`config.mk`:
```
export PLATFORM = asap7
export DESIGN_NAME = lane_parallel_classifier_flat
export DESIGN_NICKNAME = d
export VERILOG_FILES = /design/src/rtl/lane_parallel_classifier_if.sv /design/src/rtl/lane_parallel_classifier.sv /design/src/flat_wrapper.sv
export SDC_FILE = /design/constraint.sdc
export NUM_CORES = 2
export LEC_CHECK = 0
export BUFFER_PORTS_ARGS = -buffer_cell BUFx2_ASAP7_75t_R
export CORE_UTILIZATION = 69
export CORNER = TC
export CTS_BUF_LIST = BUFx4_ASAP7_75t_R BUFx8_ASAP7_75t_R
export DETAILED_ROUTE_END_ITERATION = 16
export GPL_TIMING_DRIVEN = 0
export PLACE_DENSITY = 0.87
export SLEW_MARGIN = 20
export SYNTH_ARGS = -nofsm -noshare
export SYNTH_HDL_FRONTEND = slang
export SYNTH_SLANG_ARGS = --single-unit
```
`constraint.sdc`:
```
# times in ps, capacitances in fF
create_clock -name clk -period 3180 [get_ports clk]
set_input_delay 159 -clock clk [delete_from_list [all_inputs] [get_ports clk]]
set_output_delay 159 -clock clk [all_outputs]
set_load 1 [all_outputs]
```
`src/rtl/lane_parallel_classifier_if.sv`:
```
// Bundle of control, feature-stream, weight-ROM and result signals for lane_parallel_classifier.
// The classifier core connects through the slave modport and its environment through master.
interface lane_parallel_classifier_if #(
    parameter int NUM_CLASSES = 4,
    parameter int NUM_CELLS   = 1024,
    parameter int LANES       = 4,
    parameter int VALUE_BITS  = 8,
    parameter int WEIGHT_BITS = 8,
    parameter int ACC_BITS    = 24
);
    localparam int CLASS_BITS = $clog2(NUM_CLASSES);
    localparam int ADDR_BITS  = $clog2(NUM_CELLS / LANES);

    logic                                     start;
    logic                                     abort;
    logic                                     busy;
    logic [NUM_CLASSES*ACC_BITS-1:0]          bias_flat;
    // valid/ready: a beat (or result) transfers on a rising clk edge where both valid and
    // ready are high; the producer holds valid and its data stable until that edge.
    logic                                     feat_valid;
    logic                                     feat_ready;
    logic [LANES*VALUE_BITS-1:0]              feat_data;
    logic                                     w_en;
    logic [ADDR_BITS-1:0]                     w_addr;
    logic [NUM_CLASSES*LANES*WEIGHT_BITS-1:0] w_data_flat;
    logic                                     result_valid;
    logic                                     result_ready;
    logic [CLASS_BITS-1:0]                    best_class;
    logic [ACC_BITS-1:0]                      margin;
    logic                                     overflow;
    logic [NUM_CLASSES*ACC_BITS-1:0]          scores_flat;
    logic [2:0]                               fsm_state;

    modport slave (
        input  start, abort, bias_flat, feat_valid, feat_data, w_data_flat, result_ready,
        output busy, feat_ready, w_en, w_addr, result_valid, best_class, margin, overflow,
               scores_flat, fsm_state
    );

    modport master (
        output start, abort, bias_flat, feat_valid, feat_data, w_data_flat, result_ready,
        input  busy, feat_ready, w_en, w_addr, result_valid, best_class, margin, overflow,
               scores_flat, fsm_state
    );
endinterface

```
`src/rtl/lane_parallel_classifier.sv`:
```
// Lane-parallel linear classifier: saturating per-class accumulation of feature*weight beats,
// followed by a sequential argmax producing the best class and its margin over the runner-up.
module lane_parallel_classifier #(
    parameter int NUM_CLASSES = 4,
    parameter int NUM_CELLS   = 1024,
    parameter int LANES       = 4,
    parameter int VALUE_BITS  = 8,
    parameter int WEIGHT_BITS = 8,
    parameter int ACC_BITS    = 24
) (
    input logic                      clk,
    input logic                      rst_n,
    lane_parallel_classifier_if.slave bus
);
    localparam int CLASS_BITS = $clog2(NUM_CLASSES);
    localparam int BEATS      = NUM_CELLS / LANES;
    localparam int ADDR_BITS  = $clog2(BEATS);
    localparam int PROD_BITS  = VALUE_BITS + WEIGHT_BITS + 1;
    localparam int SUM_BITS   = PROD_BITS + $clog2(LANES) + 1;
    localparam int WIDE       = ((SUM_BITS > ACC_BITS) ? SUM_BITS : ACC_BITS) + 1;
    localparam logic signed [WIDE-1:0] ACC_MAX = {{(WIDE-ACC_BITS+1){1'b0}}, {(ACC_BITS-1){1'b1}}};
    localparam logic signed [WIDE-1:0] ACC_MIN = {{(WIDE-ACC_BITS+1){1'b1}}, {(ACC_BITS-1){1'b0}}};
    localparam logic signed [ACC_BITS-1:0] SCORE_MIN = {1'b1, {(ACC_BITS-1){1'b0}}};

    typedef enum logic [2:0] {IDLE = 3'd0, RUN = 3'd1, DRAIN = 3'd2, ARGMAX = 3'd3, DONE = 3'd4} state_t;
    state_t state, state_next;

    logic [ADDR_BITS-1:0]            beat_cnt;
    logic [CLASS_BITS-1:0]           cls_idx;
    logic                            pipe_valid;
    logic                            ovf_run;
    logic                            handshake;
    logic [LANES*VALUE_BITS-1:0]     feat_q;
    logic signed [ACC_BITS-1:0]      acc      [NUM_CLASSES];
    logic signed [ACC_BITS-1:0]      acc_next [NUM_CLASSES];
    logic [NUM_CLASSES-1:0]          clamp_hit;
    logic signed [PROD_BITS-1:0]     prod;
    logic signed [WIDE-1:0]          lane_sum;
    logic signed [WIDE-1:0]          acc_wide;
    logic signed [ACC_BITS-1:0]      cand, best_q, second_q, best_n, second_n;
    logic [CLASS_BITS-1:0]           best_idx_q, best_idx_n;
    logic [ACC_BITS:0]               diff;
    logic [NUM_CLASSES*ACC_BITS-1:0] scores_pack;

    assign handshake = bus.feat_valid && (state == RUN);

    always_ff @(posedge clk or negedge rst_n) begin
        if (!rst_n) state <= IDLE;
        else        state <= state_next;
    end

    always_comb begin
        state_next = state;
        case (state)
            IDLE:    if (bus.start) state_next = RUN;
            RUN:     if (handshake && beat_cnt == ADDR_BITS'(BEATS - 1)) state_next = DRAIN;
            DRAIN:   state_next = ARGMAX;
            ARGMAX:  if (cls_idx == CLASS_BITS'(NUM_CLASSES - 1)) state_next = DONE;
            DONE:    if (bus.result_ready) state_next = IDLE;
            default: state_next = IDLE;
        endcase
        if (bus.abort) state_next = IDLE;
    end

    always_comb begin
        bus.busy         = (state != IDLE);
        bus.feat_ready   = (state == RUN);
        bus.result_valid = (state == DONE);
        bus.w_en         = handshake;
        bus.w_addr       = beat_cnt;
        bus.fsm_state    = state;
    end

    // Lane products are summed wide enough that neither the sum nor acc+sum can wrap before the clamp.
    always_comb begin
        prod      = '0;
        lane_sum  = '0;
        acc_wide  = '0;
        clamp_hit = '0;
        for (int k = 0; k < NUM_CLASSES; k++) begin
            lane_sum = '0;
            for (int l = 0; l < LANES; l++) begin
                prod = PROD_BITS'($signed({1'b0, feat_q[l*VALUE_BITS +: VALUE_BITS]}))
                     * PROD_BITS'($signed(bus.w_data_flat[(k*LANES+l)*WEIGHT_BITS +: WEIGHT_BITS]));
                lane_sum = lane_sum + {{(WIDE-PROD_BITS){prod[PROD_BITS-1]}}, prod};
            end
            acc_wide = {{(WIDE-ACC_BITS){acc[k][ACC_BITS-1]}}, acc[k]} + lane_sum;
            acc_next[k] = acc_wide[ACC_BITS-1:0];
            if (acc_wide > ACC_MAX) begin
                acc_next[k]  = ACC_MAX[ACC_BITS-1:0];
                clamp_hit[k] = 1'b1;
            end else if (acc_wide < ACC_MIN) begin
                acc_next[k]  = ACC_MIN[ACC_BITS-1:0];
                clamp_hit[k] = 1'b1;
            end
        end
    end

    // Strict '>' keeps the earlier index on ties; class 0 seeds best and resets second.
    always_comb begin
        cand       = acc[cls_idx];
        best_n     = best_q;
        second_n   = second_q;
        best_idx_n = best_idx_q;
        if (cls_idx == '0) begin
            best_n     = cand;
            second_n   = SCORE_MIN;
            best_idx_n = '0;
        end else if (cand > best_q) begin
            second_n   = best_q;
            best_n     = cand;
            best_idx_n = cls_idx;
        end else if (cand > second_q) begin
            second_n   = cand;
        end
        diff = {best_n[ACC_BITS-1], best_n} - {second_n[ACC_BITS-1], second_n};
        for (int k = 0; k < NUM_CLASSES; k++) scores_pack[k*ACC_BITS +: ACC_BITS] = acc[k];
    end

    always_ff @(posedge clk or negedge rst_n) begin
        if (!rst_n) begin
            beat_cnt        <= '0;
            cls_idx         <= '0;
            pipe_valid      <= 1'b0;
            ovf_run         <= 1'b0;
            feat_q          <= '0;
            for (int k = 0; k < NUM_CLASSES; k++) acc[k] <= '0;
            best_q          <= '0;
            second_q        <= '0;
            best_idx_q      <= '0;
            bus.scores_flat <= '0;
            bus.best_class  <= '0;
            bus.margin      <= '0;
            bus.overflow    <= 1'b0;
        end else if (bus.abort) begin
            pipe_valid <= 1'b0;
        end else begin
            case (state)
                IDLE: if (bus.start) begin
                    for (int k = 0; k < NUM_CLASSES; k++) acc[k] <= bus.bias_flat[k*ACC_BITS +: ACC_BITS];
                    beat_cnt   <= '0;
                    ovf_run    <= 1'b0;
                    pipe_valid <= 1'b0;
                end
                RUN, DRAIN: begin
                    if (pipe_valid) begin
                        for (int k = 0; k < NUM_CLASSES; k++) acc[k] <= acc_next[k];
                        ovf_run <= ovf_run | (|clamp_hit);
                    end
                    if (handshake) begin
                        feat_q   <= bus.feat_data;
                        beat_cnt <= beat_cnt + ADDR_BITS'(1);
                    end
                    pipe_valid <= handshake;
                    cls_idx    <= '0;
                end
                ARGMAX: begin
                    best_q     <= best_n;
                    second_q   <= second_n;
                    best_idx_q <= best_idx_n;
                    cls_idx    <= cls_idx + CLASS_BITS'(1);
                    if (cls_idx == CLASS_BITS'(NUM_CLASSES - 1)) begin
                        bus.scores_flat <= scores_pack;
                        bus.best_class  <= best_idx_n;
                        bus.margin      <= diff[ACC_BITS] ? '1 : diff[ACC_BITS-1:0];
                        bus.overflow    <= ovf_run;
                    end
                end
                default: ;
            endcase
        end
    end
endmodule
```
`src/flat_wrapper.sv`:
```
// flat-port wrapper written by rule: the top's interface ports become plain ports
module lane_parallel_classifier_flat 
#(
    parameter int NUM_CLASSES = 4,
    parameter int NUM_CELLS   = 1024,
    parameter int LANES       = 4,
    parameter int VALUE_BITS  = 8,
    parameter int WEIGHT_BITS = 8,
    parameter int ACC_BITS    = 24
)
  (clk, rst_n, bus_start, bus_abort, bus_bias_flat, bus_feat_valid, bus_feat_data, bus_w_data_flat, bus_result_ready, bus_busy, bus_feat_ready, bus_w_en, bus_w_addr, bus_result_valid, bus_best_class, bus_margin, bus_overflow, bus_scores_flat, bus_fsm_state);
  lane_parallel_classifier_if #(.NUM_CLASSES(NUM_CLASSES), .NUM_CELLS(NUM_CELLS), .LANES(LANES), .VALUE_BITS(VALUE_BITS), .WEIGHT_BITS(WEIGHT_BITS), .ACC_BITS(ACC_BITS)) bus_i ();
  input logic clk;
  input logic rst_n;
  input wire logic [$bits(bus_i.start)-1:0] bus_start;
  input wire logic [$bits(bus_i.abort)-1:0] bus_abort;
  input wire logic [$bits(bus_i.bias_flat)-1:0] bus_bias_flat;
  input wire logic [$bits(bus_i.feat_valid)-1:0] bus_feat_valid;
  input wire logic [$bits(bus_i.feat_data)-1:0] bus_feat_data;
  input wire logic [$bits(bus_i.w_data_flat)-1:0] bus_w_data_flat;
  input wire logic [$bits(bus_i.result_ready)-1:0] bus_result_ready;
  output wire logic [$bits(bus_i.busy)-1:0] bus_busy;
  output wire logic [$bits(bus_i.feat_ready)-1:0] bus_feat_ready;
  output wire logic [$bits(bus_i.w_en)-1:0] bus_w_en;
  output wire logic [$bits(bus_i.w_addr)-1:0] bus_w_addr;
  output wire logic [$bits(bus_i.result_valid)-1:0] bus_result_valid;
  output wire logic [$bits(bus_i.best_class)-1:0] bus_best_class;
  output wire logic [$bits(bus_i.margin)-1:0] bus_margin;
  output wire logic [$bits(bus_i.overflow)-1:0] bus_overflow;
  output wire logic [$bits(bus_i.scores_flat)-1:0] bus_scores_flat;
  output wire logic [$bits(bus_i.fsm_state)-1:0] bus_fsm_state;
  assign bus_i.start = bus_start;
  assign bus_i.abort = bus_abort;
  assign bus_i.bias_flat = bus_bias_flat;
  assign bus_i.feat_valid = bus_feat_valid;
  assign bus_i.feat_data = bus_feat_data;
  assign bus_i.w_data_flat = bus_w_data_flat;
  assign bus_i.result_ready = bus_result_ready;
  assign bus_busy = bus_i.busy;
  assign bus_feat_ready = bus_i.feat_ready;
  assign bus_w_en = bus_i.w_en;
  assign bus_w_addr = bus_i.w_addr;
  assign bus_result_valid = bus_i.result_valid;
  assign bus_best_class = bus_i.best_class;
  assign bus_margin = bus_i.margin;
  assign bus_overflow = bus_i.overflow;
  assign bus_scores_flat = bus_i.scores_flat;
  assign bus_fsm_state = bus_i.fsm_state;
  lane_parallel_classifier #(.NUM_CLASSES(NUM_CLASSES), .NUM_CELLS(NUM_CELLS), .LANES(LANES), .VALUE_BITS(VALUE_BITS), .WEIGHT_BITS(WEIGHT_BITS), .ACC_BITS(ACC_BITS)) u_core (.clk(clk), .rst_n(rst_n), .bus(bus_i));
endmodule
```
`asap7_excerpts/config.mk`:
```
# Excerpt of asap7/config.mk
# The design's config.mk overrides what is set with ?=.
export DONT_USE_CELLS          = *x1p*_ASAP7* *xp*_ASAP7*
export DONT_USE_CELLS          += SDF* ICG*
export PLACE_DENSITY ?= 0.60
export MIN_ROUTING_LAYER       ?= M2
export MIN_CLK_ROUTING_LAYER   ?= M4
export MAX_ROUTING_LAYER       ?= M7
```
`asap7_excerpts/tech.lef`:
```
# Excerpt of asap7/lef/asap7_tech_1x_201209.lef
LAYER M2
  TYPE ROUTING ;
  DIRECTION HORIZONTAL ;
  WIDTH 0.018 ;
  PITCH 0.045 0.036 ;
END M2
LAYER M3
  TYPE ROUTING ;
  DIRECTION VERTICAL ;
  PITCH 0.036 ;
  WIDTH 0.018 ;
END M3
LAYER M4
  TYPE ROUTING ;
  DIRECTION HORIZONTAL ;
  PITCH 0.048 ;
  WIDTH 0.024 ;
END M4
LAYER M5
  TYPE ROUTING ;
  DIRECTION VERTICAL ;
  PITCH 0.048 ;
  WIDTH 0.024 ;
END M5
LAYER M6
  TYPE ROUTING ;
  DIRECTION HORIZONTAL ;
  PITCH 0.064 ;
  WIDTH 0.032 ;
END M6
LAYER M7
  TYPE ROUTING ;
  DIRECTION VERTICAL ;
  PITCH 0.064 ;
  WIDTH 0.032 ;
  TYPE ROUTING ;
  DIRECTION VERTICAL ;
END M7
# Excerpt of asap7/lef/asap7sc7p5t_28_R_1x_220121a.lef
SITE asap7sc7p5t
  CLASS CORE ;
  SIZE 0.054 BY 0.270 ;
END asap7sc7p5t
```
`asap7_excerpts/setRC.tcl`:
```
# Excerpt of asap7/setRC.tcl
# kohm/um and fF/um, for estimates until the routed wires are extracted.
set_layer_rc -layer M2 -resistance 4.62311E-02 -capacitance 1.84542E-01
set_layer_rc -layer M3 -resistance 3.63251E-02 -capacitance 1.53955E-01
set_layer_rc -layer M4 -resistance 2.03083E-02 -capacitance 1.89434E-01
set_layer_rc -layer M5 -resistance 1.93005E-02 -capacitance 1.71593E-01
set_layer_rc -layer M6 -resistance 1.18619E-02 -capacitance 1.76146E-01
set_layer_rc -layer M7 -resistance 1.25311E-02 -capacitance 1.47030E-01
set_wire_rc -signal -resistance 3.23151E-02 -capacitance 1.73323E-01
set_wire_rc -clock -resistance 5.13971E-02 -capacitance 1.44549E-01
```
`asap7_excerpts/cells.lib`:
```
/* Parts of the Liberty data used for synthesis and timing (excerpt, values as in the source). It
   holds, for a selection of cell families, the type with the most instances after synthesis. It
   also covers part of the worst setup path after layout. Some of that path's arcs have their delay
   table, with only the index points near the path's slews and loads. Of an arc's conditions, only
   those that set its delay on the path are kept. All files have the units and conditions of the
   first. Everything else is left out. */
/* asap7/lib/NLDM/asap7sc7p5t_AO_RVT_TT_nldm_211120.lib.gz */
library (asap7sc7p5t_AO_RVT_TT_nldm_211120) {
  delay_model : table_lookup;
  capacitive_load_unit (1,ff);
  leakage_power_unit : "1pW";
  time_unit : "1ps";
  voltage_unit : "1V";
  nom_temperature : 25;
  nom_voltage : 0.7;
  operating_conditions (PVT_0P7V_25C) {
    process : 1;
    temperature : 25;
    voltage : 0.7;
  }
  lu_table_template (delay_template_7x7_x1) {
    variable_1 : input_net_transition;
    variable_2 : total_output_net_capacitance;
  }
  cell (AO21x1_ASAP7_75t_R) {
    area : 0.08748;
    pin (Y) {
      direction : output;
      function : "(A1 * A2) + (B)";
      timing () {
        related_pin : "A1";
        timing_sense : positive_unate;
        timing_type : combinational;
        cell_fall (delay_template_7x7_x1) {
          index_1 ("40, 80, 160");
          index_2 ("0.72, 1.44, 2.88");
          values ( \
            "29.9196, 33.0527, 38.3962", \
            "37.4254, 40.6912, 46.1233", \
            "47.9508, 51.4268, 57.055" \
          );
        }
      }
    }
    pin (A1) {
      direction : input;
      capacitance : 0.556025;
    }
    pin (A2) {
      direction : input;
      capacitance : 0.57002;
    }
    pin (B) {
      direction : input;
      capacitance : 0.570737;
    }
  }
}
/* asap7/lib/NLDM/asap7sc7p5t_INVBUF_RVT_TT_nldm_220122.lib.gz */
library (asap7sc7p5t_INVBUF_RVT_TT_nldm_211120) {
  lu_table_template (delay_template_7x7_x1) {
    variable_1 : input_net_transition;
    variable_2 : total_output_net_capacitance;
  }
  cell (INVx1_ASAP7_75t_R) {
    area : 0.04374;
    leakage_power () {
      value : 51.1588;
    }
    pin (Y) {
      direction : output;
      function : "!A";
      timing () {
        related_pin : "A";
        timing_sense : negative_unate;
        timing_type : combinational;
        cell_fall (delay_template_7x7_x1) {
          index_1 ("40, 80, 160");
          index_2 ("1.44, 2.88");
          values ( \
            "17.8226, 24.5832", \
            "23.7179, 33.1966", \
            "31.2389, 44.3655" \
          );
        }
      }
    }
    pin (A) {
      direction : input;
      capacitance : 0.619928;
    }
  }
}
/* asap7/lib/NLDM/asap7sc7p5t_OA_RVT_TT_nldm_211120.lib.gz */
library (asap7sc7p5t_OA_RVT_TT_nldm_211120) {
  lu_table_template (delay_template_7x7_x1) {
    variable_1 : input_net_transition;
    variable_2 : total_output_net_capacitance;
  }
  cell (OA211x2_ASAP7_75t_R) {
    area : 0.11664;
    pin (Y) {
      direction : output;
      function : "(A1 * B * C) + (A2 * B * C)";
      timing () {
        related_pin : "C";
        timing_sense : positive_unate;
        timing_type : combinational;
        when : "(A1 * A2 * B)";
        cell_fall (delay_template_7x7_x1) {
          index_1 ("10, 20");
          index_2 ("1.44, 2.88, 5.76");
          values ( \
            "38.6479, 42.7264, 49.1665", \
            "42.104, 46.1781, 52.5883" \
          );
        }
      }
    }
    pin (A1) {
      direction : input;
      capacitance : 0.488092;
    }
    pin (A2) {
      direction : input;
      capacitance : 0.516908;
    }
    pin (B) {
      direction : input;
      capacitance : 0.393812;
    }
    pin (C) {
      direction : input;
      capacitance : 0.404454;
    }
  }
}
/* asap7/lib/NLDM/asap7sc7p5t_SEQ_RVT_TT_nldm_220123.lib */
library (asap7sc7p5t_SEQ_RVT_TT_nldm_220123) {
  lu_table_template (delay_template_7x7) {
    variable_1 : input_net_transition;
    variable_2 : total_output_net_capacitance;
  }
  cell (DFFASRHQNx1_ASAP7_75t_R) {
    area : 0.37908;
    pin (QN) {
      direction : output;
      function : "IQN";
      timing () {
        related_pin : "CLK";
        timing_sense : non_unate;
        timing_type : rising_edge;
        cell_fall (delay_template_7x7) {
          index_1 ("5, 10, 20, 40");
          index_2 ("1.44, 2.88, 5.76, 11.52");
          values ( \
            "58.133, 67.2161, 80.6453, 102.26", \
            "59.8579, 68.9454, 82.3745, 103.994", \
            "63.2169, 72.3062, 85.7377, 107.359", \
            "68.8819, 77.9739, 91.4094, 113.046" \
          );
        }
      }
    }
    pin (CLK) {
      direction : input;
      capacitance : 0.462899;
    }
    pin (D) {
      direction : input;
      capacitance : 0.561679;
    }
    pin (RESETN) {
      direction : input;
      capacitance : 0.73979;
    }
    pin (SETN) {
      direction : input;
      capacitance : 1.07945;
    }
    ff (IQN,IQNN) {
      clear : "!SETN";
      clocked_on : "CLK";
      next_state : "!D";
      preset : "!RESETN";
    }
  }
}
/* asap7/lib/NLDM/asap7sc7p5t_SIMPLE_RVT_TT_nldm_211120.lib.gz */
library (asap7sc7p5t_SIMPLE_RVT_TT_nldm_211120) {
  cell (AND2x2_ASAP7_75t_R) {
    area : 0.08748;
    leakage_power () {
      value : 149.786;
    }
    pin (Y) {
      direction : output;
      function : "(A * B)";
    }
    pin (A) {
      direction : input;
      capacitance : 0.483326;
    }
    pin (B) {
      direction : input;
      capacitance : 0.526322;
    }
  }
  cell (FAx1_ASAP7_75t_R) {
    area : 0.20412;
    leakage_power () {
      value : 212.189;
    }
    pin (CON) {
      direction : output;
      function : "(!A * !B) + (!A * !CI) + (!B * !CI)";
    }
    pin (SN) {
      direction : output;
      function : "(A * B * !CI) + (A * !B * CI) + (!A * B * CI) + (!A * !B * !CI)";
    }
    pin (A) {
      direction : input;
      capacitance : 1.82696;
    }
    pin (B) {
      direction : input;
      capacitance : 1.99671;
    }
    pin (CI) {
      direction : input;
      capacitance : 1.49446;
    }
  }
}
```
# Cells and area after synthesis, for the excerpt's cell types

Cells by type:

| cell                          | number | area of all instances (µm²) |
|---|---|---|
| INVx1                         | 1561   | 68.278 |
| AND2x2                        | 990    | 86.605 |
| FAx1                          | 850    | 173.502 |
| AO21x1                        | 481    | 42.078 |
| DFFASRHQNx1                   | 316    | 119.789 |
| OA211x2                       | 252    | 29.393 |
| types not in the excerpt (47) | 3333   | 379.138 |
| total                         | 7783   | 898.784 |

# Worst setup path after layout, arc by arc

With extracted wires. A load is pins plus wire; the timer also models wire resistance, so a delay can differ from the table's value at that load.

Path type: register to register
Clock arrival at the launching flip-flop: 96.5 ps

Arc by arc:

| cell            | pins    | transitions | wire delay to the input (ps) | input slew (ps) | fanout | load (fF) | cell delay (ps) |
|---|---|---|---|---|---|---|---|
| DFFASRHQNx1     | CLK->QN | rise->fall  | 0.0                          | 13.7            | 3      | 3.15      | 71.3 |
| INVx1           | A->Y    | fall->rise  | 0.5                          | 40.7            | 8      | 8.32      | 49.6 |
| BUFx2           | A->Y    | rise->rise  | 0.3                          | 81.2            | 10     | 11.13     | 55.0 |
| BUFx2           | A->Y    | rise->rise  | 0.7                          | 55.4            | 10     | 11.29     | 50.0 |
| BUFx2           | A->Y    | rise->rise  | 0.4                          | 56.7            | 10     | 12.27     | 51.4 |
| AND2x2          | A->Y    | rise->rise  | 3.3                          | 62.6            | 1      | 1.92      | 31.3 |
| FAx1            | A->SN   | rise->fall  | 0.1                          | 15.0            | 1      | 0.81      | 42.3 |
| INVx1           | A->Y    | fall->rise  | 0.1                          | 29.0            | 1      | 1.73      | 19.0 |
| FAx1            | CI->SN  | rise->fall  | 0.1                          | 22.7            | 1      | 0.80      | 43.3 |
| INVx1           | A->Y    | fall->rise  | 0.1                          | 31.5            | 1      | 1.60      | 19.1 |
| FAx1            | CI->SN  | rise->rise  | 0.1                          | 22.2            | 1      | 0.85      | 41.6 |
| INVx1           | A->Y    | rise->fall  | 0.1                          | 40.3            | 1      | 2.11      | 20.9 |
| [26 not listed] | -       | -           | -                            | -               | -      | -         | - |
| AO221x1         | C->Y    | fall->fall  | 0.1                          | 11.3            | 2      | 1.69      | 35.5 |
| AO32x1          | B1->Y   | fall->fall  | 0.1                          | 19.1            | 2      | 1.40      | 35.4 |
| AND2x2          | A->Y    | fall->fall  | 0.2                          | 16.5            | 3      | 2.72      | 26.8 |
| OA22x2          | B1->Y   | fall->fall  | 0.2                          | 14.5            | 1      | 0.65      | 26.6 |
| OA33x2          | A3->Y   | fall->fall  | 0.1                          | 10.7            | 1      | 0.87      | 39.3 |
| OA211x2         | C->Y    | fall->fall  | 0.1                          | 14.8            | 1      | 1.01      | 39.1 |
| BUFx3           | A->Y    | fall->fall  | 0.1                          | 13.8            | 6      | 7.01      | 26.5 |
| OR2x2           | A->Y    | fall->fall  | 1.6                          | 22.2            | 4      | 2.83      | 31.0 |
| BUFx2           | A->Y    | fall->fall  | 0.3                          | 16.3            | 10     | 9.15      | 34.5 |
| AO21x1          | A1->Y   | fall->fall  | 4.3                          | 40.7            | 1      | 1.40      | 32.9 |
| OA211x2         | B->Y    | fall->fall  | 0.3                          | 15.1            | 1      | 0.68      | 36.4 |
| AO21x1          | B->Y    | fall->fall  | 0.1                          | 12.8            | 1      | 1.01      | 24.0 |

Data arrival time: 1923.4 ps
Required time: 3268.6 ps
Path slack: 1345.2 ps

==> metrics.yaml <==
synthesis:
  synthFlopType: "DFFASRHQNx1"
  ys_ff_latch: 316
  synth-xor-area-share_pct: 13.3
  synth_top_area_cell: "FAx1"
  yosys-top-cells-count: "1561 x INVx1, 990 x AND2x2, 850 x FAx1, 565 x XNOR2x2, 481 x AO21x1"
  synth_seq_area_share_pct: 13.3
  yosysTopAreaCellShare_pct: 19.3
  avgSynthCellArea_um2: 0.115
  synth_compound_area_share_pct: 17.3
  netlist_area_um2: 899
  synth_comb_area_leader: "simple AND/OR/NAND/NOR gates"
  synthAdderAreaFrac_pct: 21.9
  synth_cells: 7783
  async_reset_ff_share_pct: 100
  synthSimpleGateAreaFrac_pct: 22.5
  yosysWarnings: 1
  synthTopCellsByArea: "FAx1 19%, DFFASRHQNx1 13%, XNOR2x2 10%"
  synth_most_common_cell: "INVx1"
  ys_types: 53
cts:
  clock_sinks: 316
  postCtsSetupBuffers: 0
  htreeDepth: 2
  clockRootBuffer: "BUFx8"
  cts_buffers: 44
  ctsLongestPathBuffers: 3
  cts_tree: "done"
  insertion_delay_ps: 99
  holdBufCountCts: 0
  cts_resized: 0
  clk_pin_slew_ps: 15
layout:
  area_growth_pct: 6.99
  n_antenna_cell: 0
  finalInstanceArea_um2: 962
  nNetsFinal: 9605
  drive_gt1_share_pct: 42.2
  fillers: 6456
setup_path:
  critical_path_class: "reg -> reg"
  crit_path_start_kind: "flop"
  cpMostUsedCell: "FAx1"
  crit_fanout: 10
  crit_required_ps: 3269
  worst_path_max_delay_cell: "FAx1"
  worst_ep_arrival_time_ps: 1923
  critPathMaxStageDelay_ps: 127
  worstSetupEndpointType: "flop"
sta:
  finalCritPeriodShare_pct: 57.7
  fmax_mhz: 545
  post-route-min-period_ps: 1835
  slew_headroom_pct: 30.7
  finalSetupViolCount: 0
  hold_violations: 0
  drv_slew: 0
  setup_tns_ps: 0
  fin_worst_skew_ps: 8.29
  rsz0062_at_grt: "false"
  tightest_slew_ps: 222
place:
  gp_congestion: 0.692
  port_buffers: 345
  place_hpwl_um: 21900
  place_area_um2: 949
route:
  drt_pre_antenna_iters: 6
  wl_per_cell_um: 2.89
  drtIter0Drc: 1906
  m2_length_um: 6100
  drt-total-wl_um: 25600
  antenna_left: 0
  wl_m3_um: 12900
  vias: 71100
  viasPerCell: 8.03
  wl_m4_um: 4560
  drc: 0
run:
  cap_violations: 0
floorplanning:
  start_util_pct: 69.5
  pin_count: 400
  dieArea_um2: 1450
  core_um2: 1290
  die_w_um: 38.1
  rows: 133
  fp.dieH_um: 38.1
global_route:
  grt_use_total_pct: 21.1
  grt_max_degree: 85
  grt-ovfl-total: 0
  first_global_vias: 66000
  grt_pass1_wl_um: 37600
min_path:
  hold_class: "reg -> reg"
outcome:
  status: "finished clean"
[routing by layer]
| metal | track usage [%] | share of wire, % | up-vias |
|---|---|---|---|
| M1 | - | - | 23600 |
| M2 | 40.4 | 24 | 38800 |
| M3 | 44.8 | 50 | 7418 |
| M4 | 8.65 | 18 | 1207 |
| M5 | 9.30 | 7.7 | 65 |
| M6 | 0.0681 | 0.23 | 9 |
| M7 | 0.256 | 0.14 | - |
[layout make-up]
type | count | area (um^2) | share of cell area, %
tie cells | 316 | 13.8 | 1.44
plain buffers | 471 | 36.0 | 3.74
flip-flops and latches | 316 | 120 | 12.5
clock buffers | 59 | 9.74 | 1.01
clock inverters | 21 | 2.62 | 0.273
repair buffers | 349 | 27.0 | 2.81
inverters | 1562 | 68.4 | 7.11
well taps | 333 | 9.71 | 1.01
multi-input cells | 5433 | 675 | 70.2
[registers in the layout, summed over array words and instances (netlist names)]
name,flops
u_core.bus.overflow,1
u_core.pipe_valid,1
u_core.acc,96
u_core.bus.fsm_state,3
u_core.bus.margin,24
u_core.feat_q,32
u_core.bus.best_class,2
u_core.bus.scores_flat,96
u_core.best_idx_q,2
u_core.second_q,24
u_core.ovf_run,1
u_core.bus.w_addr,8
u_core.best_q,24
u_core.cls_idx,2
[worst max-delay path: cells and delay by family (launching register included)]
kind / cells / cell delay (ps)
buf+inv: 12 / 404
flops: 1 / 71
fa+ha+maj: 15 / 719
simple gates: 6 / 154
compound gates: 14 / 425
xor+xnor: 1 / 35
[placed cells by master, fill, tap and decap left out, drive strengths merged, types with 46 or more instances in the layout]
master,count
AOI21,53
OR2,129
AND3,278
OA21,294
BUF,879
XNOR2,567
OR3,122
OA211,252
INV,1579
XOR2,178
NOR2,226
AO21,483
DFFASRHQN,316
TIEHI,316
AND4,46
OA22,46
FA,850
AND2,990
MAJ,181
NAND2,399
[path summary, 6_finish.rpt]
path                                     startpoint                         end  slack, ps  depth (start not counted)
min in group asynchronous                     rst_n  u_core.bus.scores_flat[45]         61                          1
hold reg to reg            u_core.bus.best_class[0]    u_core.bus.best_class[0]         59                          1
setup / recovery                   u_core.feat_q[1]              u_core.acc[15]       1345                         48
max in group asynchronous                     rst_n              u_core.acc[90]       2874                          4
hold / removal             u_core.bus.best_class[0]    u_core.bus.best_class[0]         59                          1
setup reg to reg                   u_core.feat_q[1]              u_core.acc[15]       1345                         48
[stage by stage]
stage	cells	setup slack, ps	utilization (%)	hold slack (ps)
2_1_floorplan	8098	1557	-	56.2
3_3_place_gp	8776	1407	73.3	58.3
3_5_place_dp	8780	1380	73.4	59.6
4_1_cts	8860	1371	74.3	54.4
5_1_grt	8860	1290	74.3	55.5
6_report	8860	1345	74.3	59.3
[cell families after synthesis]
family                   Yosys count
AND/OR/NAND/NOR                 2267
buffers and inverters           2033
AO/OA/AOI/OAI                   1390
adder cells (fa/ha/maj)         1031
XOR/XNOR                         745
flip-flops                       316
other                              1
Power is not shown: default switching activity piles up to over one toggle a cycle in this logic, so the estimate is an artifact.
